## src/rtl/proc_param_pkg.sv

```systemverilog
// rtl/proc_param_pkg.sv - opcodes, FSM state encoding and IR field positions for proc_param
package proc_param_pkg;

  localparam logic [2:0] OP_MV   = 3'd0;
  localparam logic [2:0] OP_MVI  = 3'd1;
  localparam logic [2:0] OP_ADD  = 3'd2;
  localparam logic [2:0] OP_SUB  = 3'd3;
  localparam logic [2:0] OP_LD   = 3'd4;
  localparam logic [2:0] OP_ST   = 3'd5;
  localparam logic [2:0] OP_MVNZ = 3'd6;
  localparam logic [2:0] OP_AND  = 3'd7;

  localparam int IR_W   = 9;
  localparam int OP_MSB = 8;
  localparam int OP_LSB = 6;
  localparam int X_MSB  = 5;
  localparam int X_LSB  = 3;
  localparam int Y_MSB  = 2;
  localparam int Y_LSB  = 0;

  typedef enum logic [2:0] {
    S_IDLE  = 3'd0,
    S_FETCH = 3'd1,
    S_MWAIT = 3'd2,
    S_EX1   = 3'd3,
    S_EX2   = 3'd4,
    S_EX3   = 3'd5
  } state_t;

  // True for opcodes that take the A -> G -> Rx three-step sequence.
  function automatic logic is_alu_op(input logic [2:0] op);
`ifdef PROC_AND_EN
    return (op == OP_ADD) || (op == OP_SUB) || (op == OP_AND);
`else
    return (op == OP_ADD) || (op == OP_SUB);
`endif
  endfunction

endpackage

```

## src/rtl/proc_alu.sv

```systemverilog
// rtl/proc_alu.sv - combinational add/sub (and AND when PROC_AND_EN is defined) with zero detect
module proc_alu
  import proc_param_pkg::*;
#(
  parameter int DW = 16
) (
  input  logic [2:0]    op,
  input  logic [DW-1:0] a,
  input  logic [DW-1:0] b,
  output logic [DW-1:0] g,
  output logic          zero
);

  // Result for the requested op; carry and borrow fall off the top bit.
  always_comb begin
    g = '0;
    case (op)
      OP_ADD:  g = a + b;
      OP_SUB:  g = a - b;
`ifdef PROC_AND_EN
      OP_AND:  g = a & b;
`endif
      default: g = '0;
    endcase
  end

  assign zero = (g == '0);

endmodule

```

## src/rtl/proc_param.sv

```systemverilog
// rtl/proc_param.sv - parametrised multicycle processor, 8 GPRs; PROC_AND_EN enables opcode 7 = AND
module proc_param
  import proc_param_pkg::*;
#(
  parameter int DW      = 16,
  parameter int AW      = 16,
  parameter int MEM_LAT = 1,
  parameter int PC_REG  = 7
) (
  input  logic          Clock,
  input  logic          Reset,
  input  logic          Run,
  input  logic [DW-1:0] DIN,
  output logic [AW-1:0] ADDR,
  output logic [DW-1:0] DOUT,
  output logic          W,
  output logic          Done,
  output logic [AW-1:0] PC,
  output logic [2:0]    State
);

  localparam int            CW       = $clog2(MEM_LAT + 1);
  localparam logic [CW-1:0] CNT_LAST = CW'(MEM_LAT - 1);
  localparam logic [2:0]    PC_IDX   = 3'(PC_REG);

  logic [DW-1:0]   regs [0:7];
  logic [DW-1:0]   a_reg;
  logic [DW-1:0]   g_reg;
  logic            z_reg;
  logic [IR_W-1:0] ir;
  state_t          state;
  logic [CW-1:0]   cnt;
  logic            fetch_wait;

  logic [2:0]    op;
  logic [2:0]    rx_idx;
  logic [2:0]    ry_idx;
  logic [DW-1:0] rx;
  logic [DW-1:0] ry;
  logic [DW-1:0] alu_g;
  logic          alu_z;
  logic [AW-1:0] pc_cur;
  logic [AW-1:0] pc_next;
  logic [DW-1:0] pc_inc;
  logic          last_wait;
  logic          op_nop;
  logic          done_now;
  state_t        done_next;

  assign op        = ir[OP_MSB:OP_LSB];
  assign rx_idx    = ir[X_MSB:X_LSB];
  assign ry_idx    = ir[Y_MSB:Y_LSB];
  assign rx        = regs[rx_idx];
  assign ry        = regs[ry_idx];
  assign pc_cur    = regs[PC_IDX][AW-1:0];
  assign pc_next   = pc_cur + AW'(1);
  // Incremented PC is zero-extended so bits above AW are cleared.
  assign pc_inc    = DW'(pc_next);
  assign last_wait = (cnt == CNT_LAST);
  assign op_nop    = (op == OP_AND) && !is_alu_op(op);
  assign done_next = Run ? S_FETCH : S_IDLE;

  proc_alu #(.DW(DW)) u_alu (
    .op   (op),
    .a    (a_reg),
    .b    (ry),
    .g    (alu_g),
    .zero (alu_z)
  );

  // Done marks the final cycle of the instruction, decoded from the registered state.
  always_comb begin
    done_now = 1'b0;
    case (state)
      S_MWAIT: done_now = !fetch_wait && last_wait;
      S_EX1:   done_now = (op == OP_MV) || (op == OP_MVNZ) || op_nop;
      S_EX2:   done_now = (op == OP_ST);
      S_EX3:   done_now = 1'b1;
      default: done_now = 1'b0;
    endcase
  end

  // Instruction sequencer: fetch, memory wait and per-opcode execute steps.
  always_ff @(posedge Clock) begin
    if (Reset) begin
      for (int i = 0; i < 8; i++) regs[i] <= '0;
      a_reg      <= '0;
      g_reg      <= '0;
      z_reg      <= 1'b1;
      ir         <= '0;
      ADDR       <= '0;
      DOUT       <= '0;
      W          <= 1'b0;
      cnt        <= '0;
      fetch_wait <= 1'b0;
      state      <= S_IDLE;
    end else begin
      W <= 1'b0;
      case (state)
        S_IDLE: begin
          if (Run) state <= S_FETCH;
        end
        S_FETCH: begin
          ADDR         <= pc_cur;
          regs[PC_IDX] <= pc_inc;
          cnt          <= '0;
          fetch_wait   <= 1'b1;
          state        <= S_MWAIT;
        end
        S_MWAIT: begin
          if (last_wait) begin
            if (fetch_wait) begin
              ir    <= DIN[IR_W-1:0];
              state <= S_EX1;
            end else begin
              regs[rx_idx] <= DIN;
              state        <= done_next;
            end
          end else begin
            cnt <= cnt + CW'(1);
          end
        end
        S_EX1: begin
          case (op)
            OP_MV: begin
              regs[rx_idx] <= ry;
              state        <= done_next;
            end
            OP_MVI: begin
              // Immediate word follows the instruction; a later Rx write to PC overrides this increment.
              ADDR         <= pc_cur;
              regs[PC_IDX] <= pc_inc;
              cnt          <= '0;
              fetch_wait   <= 1'b0;
              state        <= S_MWAIT;
            end
            OP_LD: begin
              ADDR       <= ry[AW-1:0];
              cnt        <= '0;
              fetch_wait <= 1'b0;
              state      <= S_MWAIT;
            end
            OP_ST: begin
              ADDR  <= ry[AW-1:0];
              DOUT  <= rx;
              W     <= 1'b1;
              state <= S_EX2;
            end
            OP_MVNZ: begin
              if (!z_reg) regs[rx_idx] <= ry;
              state <= done_next;
            end
            default: begin
              if (is_alu_op(op)) begin
                a_reg <= rx;
                state <= S_EX2;
              end else begin
                state <= done_next;
              end
            end
          endcase
        end
        S_EX2: begin
          if (op == OP_ST) begin
            state <= done_next;
          end else begin
            g_reg <= alu_g;
            z_reg <= alu_z;
            state <= S_EX3;
          end
        end
        S_EX3: begin
          regs[rx_idx] <= g_reg;
          state        <= done_next;
        end
        default: state <= S_IDLE;
      endcase
    end
  end

  assign Done  = done_now;
  assign PC    = pc_cur;
  assign State = state;

endmodule

```

## config.mk

```make
export PLATFORM = asap7
export DESIGN_NAME = proc_param
export DESIGN_NICKNAME = d
export VERILOG_FILES = /design/src/rtl/proc_param_pkg.sv /design/src/rtl/proc_alu.sv /design/src/rtl/proc_param.sv
export SDC_FILE = /design/constraint.sdc
export NUM_CORES = 1
export LEC_CHECK = 0
export ABC_CLOCK_PERIOD_IN_PS = 790
export BUFFER_PORTS_ARGS = -buffer_cell BUFx4_ASAP7_75t_R
export CAP_MARGIN = 10
export CORE_MARGIN = 2.5
export CORE_UTILIZATION = 62
export CORNER = TC
export DETAILED_ROUTE_END_ITERATION = 10
export GPL_ROUTABILITY_DRIVEN = 0
export PLACE_DENSITY = 0.78
export RECOVER_POWER = 50
export SYNTH_ARGS = -nofsm -noshare
export SYNTH_HDL_FRONTEND = slang
export SYNTH_SLANG_ARGS = --single-unit
```

## constraint.sdc

```tcl
# times in ps, capacitances in fF
create_clock -name Clock -period 790 [get_ports Clock]
set_input_delay 158 -clock Clock [delete_from_list [all_inputs] [get_ports Clock]]
set_output_delay 158 -clock Clock [all_outputs]
set_load 2 [all_outputs]
```

==> results of run 1 <==
-- worst min-delay path by stage --
| stage | startpoint | to | slack [ps] | cells after the start |
|---|---|---|---|---|
| finish | ADDR[12] | ADDR[12] | 58 | 1 |
| global route | ADDR[0] | ADDR[0] | 61 | 1 |
| CTS | ADDR[8] | ADDR[8] | 59 | 1 |
| detailed placement | ADDR[8] | ADDR[8] | 58 | 1 |
| global placement | ADDR[3] | ADDR[3] | 58 | 1 |
| floorplan | ADDR[14] | ADDR[14] | 56 | 1 |
-- logic make-up (layout without fill, tap and decap cells) --
| kind of cell | Yosys count | in the layout | synth area share, % |
|---|---|---|---|
| simple gates | 498 | 498 | 22.4 |
| buf+inv | 361 | 367 | 10.2 |
| compound gates | 581 | 581 | 32.2 |
| fa+ha+maj | 8 | 8 | 0.603 |
| xor+xnor | 39 | 39 | 3.17 |
| flops | 213 | 213 | 31.3 |
-- metrics by stage --
stage	hold WS [ps]	power (mW)	std cells	worst slack, ps
floorplan	56.4	0.527	1700	112
global placement	58.3	0.549	1789	89.0
detailed placement	57.9	0.550	1789	83.5
CTS	58.9	0.826	1836	82.7
global route	61.5	0.846	1836	37.0
finish	58.2	0.829	1836	50.6
-- Yosys cell counts, types with 13 or more instances --
cell	instances
OA211x2	165
BUFx2	113
DFFHQNx1	213
OAI21x1	44
INVx1	234
AO32x1	14
AND3x1	22
NOR2x1	56
AND2x2	47
OR3x1	137
OR4x1	13
AOI211x1	30
OR2x2	28
XNOR2x2	24
NAND2x1	175
AO21x1	207
OA21x2	76
AOI21x1	14
XOR2x2	13
-- power by group through the flow --
stage | combinational (mW) | clock, mW | sequential (mW)
floorplan | 0.184 | 0 | 0.342
global placement | 0.204 | 0 | 0.345
detailed placement | 0.205 | 0 | 0.345
CTS | 0.206 | 0.286 | 0.334
global route | 0.215 | 0.298 | 0.334
finish | 0.207 | 0.287 | 0.334
-- routing by layer --
metal / vias to the layer above / part of all wire (%)
M3: 941 / 49
M5: 0 / 2.3
M6: 0 / 0
M1: 5805 / -
M2: 8221 / 36
M7: - / 0
M4: 113 / 12
-- area by class of cell --
type	instances	area (sq um)	area share, %
Tap cell	130	3.79	1.82
Sequential cell	213	62.1	29.9
Clock inverter	1	0.0729	0.0351
Inverter	234	10.2	4.93
Timing Repair Buffer	86	8.53	4.11
Clock buffer	46	7.09	3.41
Multi-Input combinational cell	1126	116	55.8
-- worst register-to-register path: stages (launching register included) --
cell      delay, ps
DFFHQNx3         97
BUFx2            92
NAND2x1          21
OA211x2          43
OR3x2            47
AND2x2           39
XNOR2x2          33
FAx1             36
INVx1            16
OR4x1            33
OA211x2          37
OR2x2            27
AO221x1          44
XNOR2x2          35
OA211x2          25
AND5x1           42
AND4x1           34
AO31x2           23
==> results.md, run 1 <==
* Most frequent cells in the layout: INVx1, DFFHQNx1, AO21x1
* Max stage delay cell, worst path: DFFHQNx3
* Critical path class: reg2reg
* RSZ-0062 raised after global routing: no
* Drt drc at 0
* Slew Limit Fails at 173
* Rel. slew slack at -72.1%
* Layout area overhead at 4.76%
* GR Layer Usage M4 at 2.03%
* Main synth FF type: DFFHQNx1
* Async S/R FF share, synth at 0%
* Setup bufs post-CTS at 0
* Clock insertion delay at the later pin of the skew report at 101 ps
* Vias at 15100
* CP max FO at 38
* Delay-heaviest family, CP: simple AND/OR/NAND/NOR gates
* P_leak at 217 nW
* First-pass GRT wire length at 7.02 mm
* Setup TNS at 0 ps
* Fin area at 208 sq um
* Synth top area share at 31.3%
* CP Cell Sequence: BUFx2 -> NAND2x1 -> OA211x2 -> OR3x2 -> AND2x2 -> XNOR2x2 -> FAx1 -> INVx1 -> OR4x1 -> OA211x2 -> OR2x2 -> AO221x1 -> XNOR2x2 -> OA211x2 -> AND5x1 -> AND4x1 -> AO31x2
* Arrival @ worst endpoint at 824 ps
* Switching Share at 27.6%
* Synth Cell Area at 198 sq um
* Antenna diodes at 0
* Cell variety after synth at 41
* Cell Pwr Density at 3990 nW/um^2
* CTS root buf: BUFx4
* FF+latch count, synth at 213
* Synth top area cells: DFFHQNx1, OA211x2, AO21x1
* Hold Crit Class: reg2reg
* M2 WL at 1.70 mm
* Pint at 0.600 mW
* Sequential power share at 40.3%
* CTS H-tree depth at 1
* M3 GRT Util at 21.1%
* Violated checks: max-capacitance violations, max-slew violations
* Chip width at 22.9 um
* Fmax achieved at 1350 MHz
* Total CTS buffers at 27
* Most frequent CP cell: OA211x2
* Max-Cap Viols at 1
* Die span in y at 22.9 um
* R2r endpoint: z_reg
* Final setup viols at 0
* Synth Area per Inst at 0.117 sq um
* CTS tree: done
* Leading cell type in the layout, fill and taps excluded: INVx1
* Share of post-route cells with drive strength above 1 at 29.7%
* Status: complete, but fails checks
* Reg2reg path depth at 17
* Maximum number of pins on one net before global-route repair at 126
* Placed Area at 201 sq um
* # IOs at 72
* GRT busiest layer: M2
* Antenna-violating nets left at 0
* Ys Warns at 1
* DR iter-0 viols at 340
* # port buffers at 71
* HPWL after detailed placement at 3.32 mm
* CP Capture Type: flop
* Crit path to: z_reg
* Combinational share of power at 25.0%
* # nets final at 1709
* Mapped Nets at 1721
* Vias in the first global route at 12900
* Worst Max-Slew Pin Slew at 551 ps
* CTS Hold Bufs at 0
* M3 wire len at 2.30 mm
* Max Root-Sink Buffers at 3
* FP Rows at 65
* Worst EP required at 875 ps
* Resize count post-CTS at 0
* Wire per inst at 2.55 um
* Clock power frac at 34.6%
* DR WL M4 at 581 um
* Fillers at 1734
* Clock Skew at 7.58 ps
* Critical Path Start Type: flop
* FF-to-FF setup slack at 51 ps
* Routed wire length at 4.69 mm
* Worst path max stage delay at 97 ps
* Initial Util at 63.4%
* Avg Vias per Cell at 8.21
* WP depth at 17
* Area of the core at 313 sq um
* Cells after Synth at 1700
* Net switching power at 0.228 mW
* Tmin final at 739 ps
* Final hold violations at 0
* Seq/Total Area, Yosys at 31.3%
* Clock Pin Slew Worst Setup and Hold Paths at 16 ps
* Biggest area consumer among synthesized cells: DFFHQNx1
* Die Area at 524 sq um
* DR pass1 iterations at 4
* Period utilization at 93.6%
* GR Util M2 at 24.0%
* Largest register by flop count: regs
* GR Overflow Total at 0
* GRT Util Overall at 10.2%
* Buf+Inv Stages, Crit Path at 2
* Peak VDD IR at 0.00140 V
* Clock Sink Count at 213
* Max reg flops at 128
* Layout Utilization at 66.4%
Note: power is estimated with default switching activity, not from simulation.
==> run 2, diff against run 1 <==
--- a/config.mk
+++ b/config.mk
@@ -8,6 +8,7 @@
 export ABC_CLOCK_PERIOD_IN_PS = 790
 export BUFFER_PORTS_ARGS = -buffer_cell BUFx4_ASAP7_75t_R
 export CAP_MARGIN = 10
+export CORE_ASPECT_RATIO = 1.75
 export CORE_MARGIN = 2.5
 export CORE_UTILIZATION = 62
 export CORNER = TC
==> run 2 against run 1 <==
Compared with the run above: the run now ends clean; critical endpoint is now g_reg[13]; die area increased by 1.3%; clock-buffer cell count down 29; clock skew up 1.4 ps.
==> results.md, run 2 (same netlist as run 1, synthesis figures left out) <==
* Largest register by flop count: regs
* Setup TNS at 0 ps
* Layout area overhead at 4.45%
* Worst Max-Slew Pin Slew at 265 ps
* M2 WL at 1.52 mm
* Status: finished clean
* Final hold violations at 0
* # IOs at 72
* CP Capture Type: flop
* Hold Crit Class: reg2reg
* Avg Vias per Cell at 8.07
* Clock power frac at 31.1%
* Worst EP required at 850 ps
* FF/Latch Area at 62.2 sq um
* Net switching power at 0.232 mW
* DR pass1 iterations at 6
* Fillers at 1730
* Share of post-route cells with drive strength above 1 at 28.7%
* Initial Util at 63.5%
* Die span in y at 28.7 um
* Most frequent cells in the layout: INVx1, DFFHQNx1, AO21x1
* PnR worst setup slack at 78.2 ps
* Slew Limit Fails at 0
* Maximum number of pins on one net before global-route repair at 113
* Chip width at 18.5 um
* # port buffers at 71
* FP Rows at 86
* Reg2reg path depth at 15
* Antenna-violating nets left at 0
* Vias at 14900
* Routed wire length at 4.85 mm
* CTS root buf: BUFx8
* Pint at 0.556 mW
* Sequential power share at 42.3%
* First-pass GRT wire length at 7.25 mm
* RSZ-0062 raised after global routing: no
* DR WL M4 at 492 um
* Multi-input gate area in the final layout at 116 sq um
* WHS Path Cells at 1
* Die Area at 531 sq um
* Arrival @ worst endpoint at 772 ps
* Max-Cap Viols at 0
* Leading cell type in the layout, fill and taps excluded: INVx1
* Critical path class: reg2reg
* FF-to-FF setup slack at 78 ps
* Peak VDD IR at 0.00153 V
* Cell Pwr Density at 3800 nW/um^2
* HP Start: ADDR[11]
* Wire per inst at 2.62 um
* CP max FO at 73
* CTS Hold Bufs at 0
* Vias in the first global route at 13200
* Clock Skew at 8.96 ps
* Period utilization at 90.1%
* Total CTS buffers at 13
* Clock insertion delay at the later pin of the skew report at 85 ps
* Area of the core at 312 sq um
* HPWL after detailed placement at 3.56 mm
* CTS tree: done
* DR iter-0 viols at 329
* Clock Sink Count at 213
* Antenna diodes at 0
* R2r endpoint: g_reg[13]
* Resize count post-CTS at 0
* WHS Endpoint: ADDR[11]
* Fmax achieved at 1400 MHz
* Tmin final at 712 ps
* Max Root-Sink Buffers at 3
* Switching Share at 29.4%
* Critical Path Start Type: flop
* GRT Util Overall at 10.6%
* P_leak at 216 nW
* CTS H-tree depth at 1
* Max reg flops at 128
* Combinational share of power at 26.6%
* Drt drc at 0
* # nets final at 1694
* Clock Pin Slew Worst Setup and Hold Paths at 16 ps
* M3 wire len at 2.68 mm
* Setup bufs post-CTS at 0
* Rel. slew slack at 17.1%
* Post-place setup slack at 84.0 ps
* GR Overflow Total at 0
* Final setup viols at 0
## run 2: cell types whose count changed in the layout (fill, tap and decap cells not counted), moves of 2 or more
cell / delta
BUFx10: -3
BUFx16f: +10
BUFx2: -5
BUFx3: -2
BUFx4: -3
BUFx4f: -7
BUFx8: -21
## run 2: worst max-delay path by stage
stage / startpoint / to / slack (ps) / depth (start not counted)
global route: flop / z_reg / 62 / 18
finish: flop / g_reg[13] / 78 / 15
floorplan: ir[8] / z_reg / 112 / 20
global placement: flop / z_reg / 89 / 17
CTS: flop / z_reg / 87 / 17
detailed placement: flop / z_reg / 84 / 17
## run 2: cell type report
cell class	count	share of cell area [%]
Multi-Input combinational cell	1126	55.9
Timing Repair Buffer	85	4.10
Sequential cell	213	30.0
Inverter	234	4.94
Clock inverter	5	0.387
Tap cell	172	2.42
Clock buffer	17	2.18
## run 2: layer usage
metal	track usage, %	vias up	share of wire (%)
M3	24.9	892	55
M1	-	5762	-
M7	0	-	0
M6	0	0	0
M5	2.52	0	3.2
M2	21.3	8193	31
M4	1.65	101	10
## run 2: metrics by stage
step | util, % | instance area (sq um) | hold WS, ps | total power, mW | cells
3_3_place_gp | 64.7 | 202 | 58.2 | 0.551 | 1830
3_5_place_dp | 64.7 | 202 | 58.4 | 0.553 | 1830
5_1_grt | 66.3 | 207 | 60.7 | 0.804 | 1852
4_1_cts | 66.4 | 207 | 58.8 | 0.787 | 1852
2_1_floorplan | - | 198 | 56.4 | 0.527 | 1700
6_report | 66.3 | 207 | 58.5 | 0.788 | 1852
## run 2: worst max-delay path, cell delays in order, from the launching register on
cell,delay [ps]
DFFHQNx3,110
BUFx6f,49
INVx1,65
AOI21x1,23
AO22x1,32
OR4x1,42
OR4x1,63
OA33x2,55
XNOR2x1,24
OR2x2,31
OA211x2,38
AOI21x1,17
AND2x2,27
XNOR2x2,36
OA21x2,24
AOI211x1,14
## run 2: power by group through the flow
stage | sequential, mW | combinational, mW | clock (mW)
detailed placement | 0.345 | 0.208 | 0
global route | 0.333 | 0.217 | 0.254
finish | 0.333 | 0.210 | 0.245
global placement | 0.345 | 0.206 | 0
CTS | 0.334 | 0.208 | 0.245
floorplan | 0.342 | 0.184 | 0
==> run 3, diff against run 2 <==
--- a/config.mk
+++ b/config.mk
@@ -8,13 +8,13 @@
 export ABC_CLOCK_PERIOD_IN_PS = 790
 export BUFFER_PORTS_ARGS = -buffer_cell BUFx4_ASAP7_75t_R
 export CAP_MARGIN = 10
-export CORE_ASPECT_RATIO = 1.75
+export CORE_ASPECT_RATIO = 0.5
 export CORE_MARGIN = 2.5
 export CORE_UTILIZATION = 62
 export CORNER = TC
 export DETAILED_ROUTE_END_ITERATION = 10
 export GPL_ROUTABILITY_DRIVEN = 0
-export PLACE_DENSITY = 0.78
+export PLACE_DENSITY = 0.84
 export RECOVER_POWER = 50
 export SYNTH_ARGS = -nofsm -noshare
 export SYNTH_HDL_FRONTEND = slang
==> run 3 against run 2 <==
Compared with the run above: the run now ends with max-capacitance violations, max-slew violations unresolved; combinational power is essentially flat; clock skew shrank 0.29 ps; final area shrank 1.0%; global-route usage shrank 0.15 points; sequential share of layout area grew 0.30 points; total power shrank 0.67%; clock-buffer cell count grew 2; clock power shrank 2%; worst setup slack gained 6.4 ps; non-clock buffer count is the same; register-to-register slack gained 6 ps.
==> results.md, run 3 (same netlist as run 1, synthesis figures left out) <==
* Status: complete, but fails checks
* Violated checks: max-capacitance violations, max-slew violations
* Delay-heaviest family, CP: simple AND/OR/NAND/NOR gates
* M3 wire len at 2.23 mm
* Most frequent cells in the layout: INVx1, DFFHQNx1, AO21x1
* Arrival @ worst endpoint at 775 ps
* Resize count post-CTS at 0
* DR iter-0 viols at 441
* CTS tree: done
* Hold Crit Class: reg2reg
* DR WL M4 at 836 um
* Wire per inst at 2.70 um
* RSZ-0062 raised after global routing: no
* Largest register by flop count: regs
* Vias in the first global route at 13400
* Area of the core at 313 sq um
* CTS H-tree depth at 1
* Worst EP required at 859 ps
* Buf+Inv Stages, Crit Path at 2
* Max Root-Sink Buffers at 3
* Tmin final at 705 ps
* Total CTS buffers at 12
* Initial Util at 63.3%
* Routed wire length at 4.84 mm
* Slew Limit Fails at 87
* DR pass1 iterations at 4
* Max reg flops at 128
* CP max FO at 20
* # port buffers at 71
* Avg Vias per Cell at 8.58
* Leading cell type in the layout, fill and taps excluded: INVx1
* Clock Pin Slew Worst Setup and Hold Paths at 19 ps
* P_leak at 215 nW
* Vias at 15400
* Maximum number of pins on one net before global-route repair at 129
* CTS root buf: BUFx8
* CP Capture Type: flop
* M2 WL at 1.60 mm
* First-pass GRT wire length at 7.25 mm
* Inst Count DP at 1774
* Clock insertion delay at the later pin of the skew report at 83 ps
* Worst path max stage delay at 103 ps
* Layout area overhead at 3.38%
* GR Overflow Total at 0
* Setup TNS at 0 ps
* Share of post-route cells with drive strength above 1 at 28.5%
* Final setup viols at 0
* # nets final at 1693
* CTS Hold Bufs at 0
* Fillers at 1588
* Clock Sink Count at 213
* Period utilization at 89.3%
* Critical Path Start Type: flop
* Fmax achieved at 1420 MHz
* Antenna-violating nets left at 0
* Antenna diodes at 0
* Cell Pwr Density at 3820 nW/um^2
* FP Rows at 46
* Die Area at 535 sq um
* Max-Cap Viols at 1
* Final Non-Filler Cells at 1793
* Die span in y at 17.6 um
* Max stage delay cell, worst path: DFFHQNx3
* Peak VDD IR at 0.00166 V
* Worst Max-Slew Pin Slew at 560 ps
* Chip width at 30.3 um
* Rel. slew slack at -75.1%
* Critical path class: reg2reg
* Setup bufs post-CTS at 0
* Drt drc at 0
* HPWL after detailed placement at 3.51 mm
* Most frequent CP cell: OA211x2
* CP Cell Sequence: OA211x2 -> OR3x1 -> AND2x2 -> XNOR2x2 -> FAx1 -> INVx1 -> FAx1 -> INVx1 -> OR4x1 -> OA211x2 -> OR2x2 -> AO221x1 -> XNOR2x2 -> OA211x2 -> AND5x1 -> AND4x1 -> AO31x2
* Clock Skew at 8.67 ps
* # IOs at 72
* Final hold violations at 0
* GRT Util Overall at 10.4%
* Total power at 0.783 mW
run 3: final timing paths:
| kind | endpoint | startpoint | cells past startpoint | slack (ps) |
|---|---|---|---|---|
| setup / recovery | z_reg | flop | 17 | 85 |
| hold / removal | ADDR[13] | ADDR[13] | 1 | 59 |
| setup reg to reg | z_reg | flop | 17 | 85 |
| hold reg to reg | ADDR[13] | ADDR[13] | 1 | 59 |
run 3: where the power goes:
part | total, mW | leakage [nW] | switching, mW | internal [mW]
Clock | 0.241 | 7.50 | 0.111 | 0.129
Combinational | 0.209 | 161 | 0.106 | 0.103
Sequential | 0.333 | 46.8 | 0.00599 | 0.327
Total | 0.783 | 215 | 0.223 | 0.559
run 3: metal layers:
layer  up-vias  GRT usage [%]  share of wire (%)
M1        5759              -                  -
M2        8226           24.3                 33
M3        1243           20.5                 46
M4         141           3.67                 17
M5          10           2.08                3.4
M6           2              0               0.27
M7           -              0                  0
run 3: layout make-up:
type / instances / area (sq um) / area share, %
Sequential cell: 213 / 62.1 / 30.3
Timing Repair Buffer: 85 / 8.49 / 4.14
Multi-Input combinational cell: 1126 / 116 / 56.5
Tap cell: 116 / 3.38 / 1.65
Clock buffer: 19 / 4.88 / 2.38
Inverter: 234 / 10.2 / 4.99
run 3: per-stage QoR:
stage / hold WS [ps] / area [sq um] / utilization (%) / setup WS (ps)
finish: 58.7 / 205 / 65.5 / 84.6
global route: 60.9 / 205 / 65.5 / 65.1
CTS: 58.7 / 205 / 65.5 / 79.5
detailed placement: 57.8 / 200 / 63.9 / 78.2
global placement: 58.5 / 200 / 63.9 / 89.9
floorplan: 56.4 / 198 / - / 112
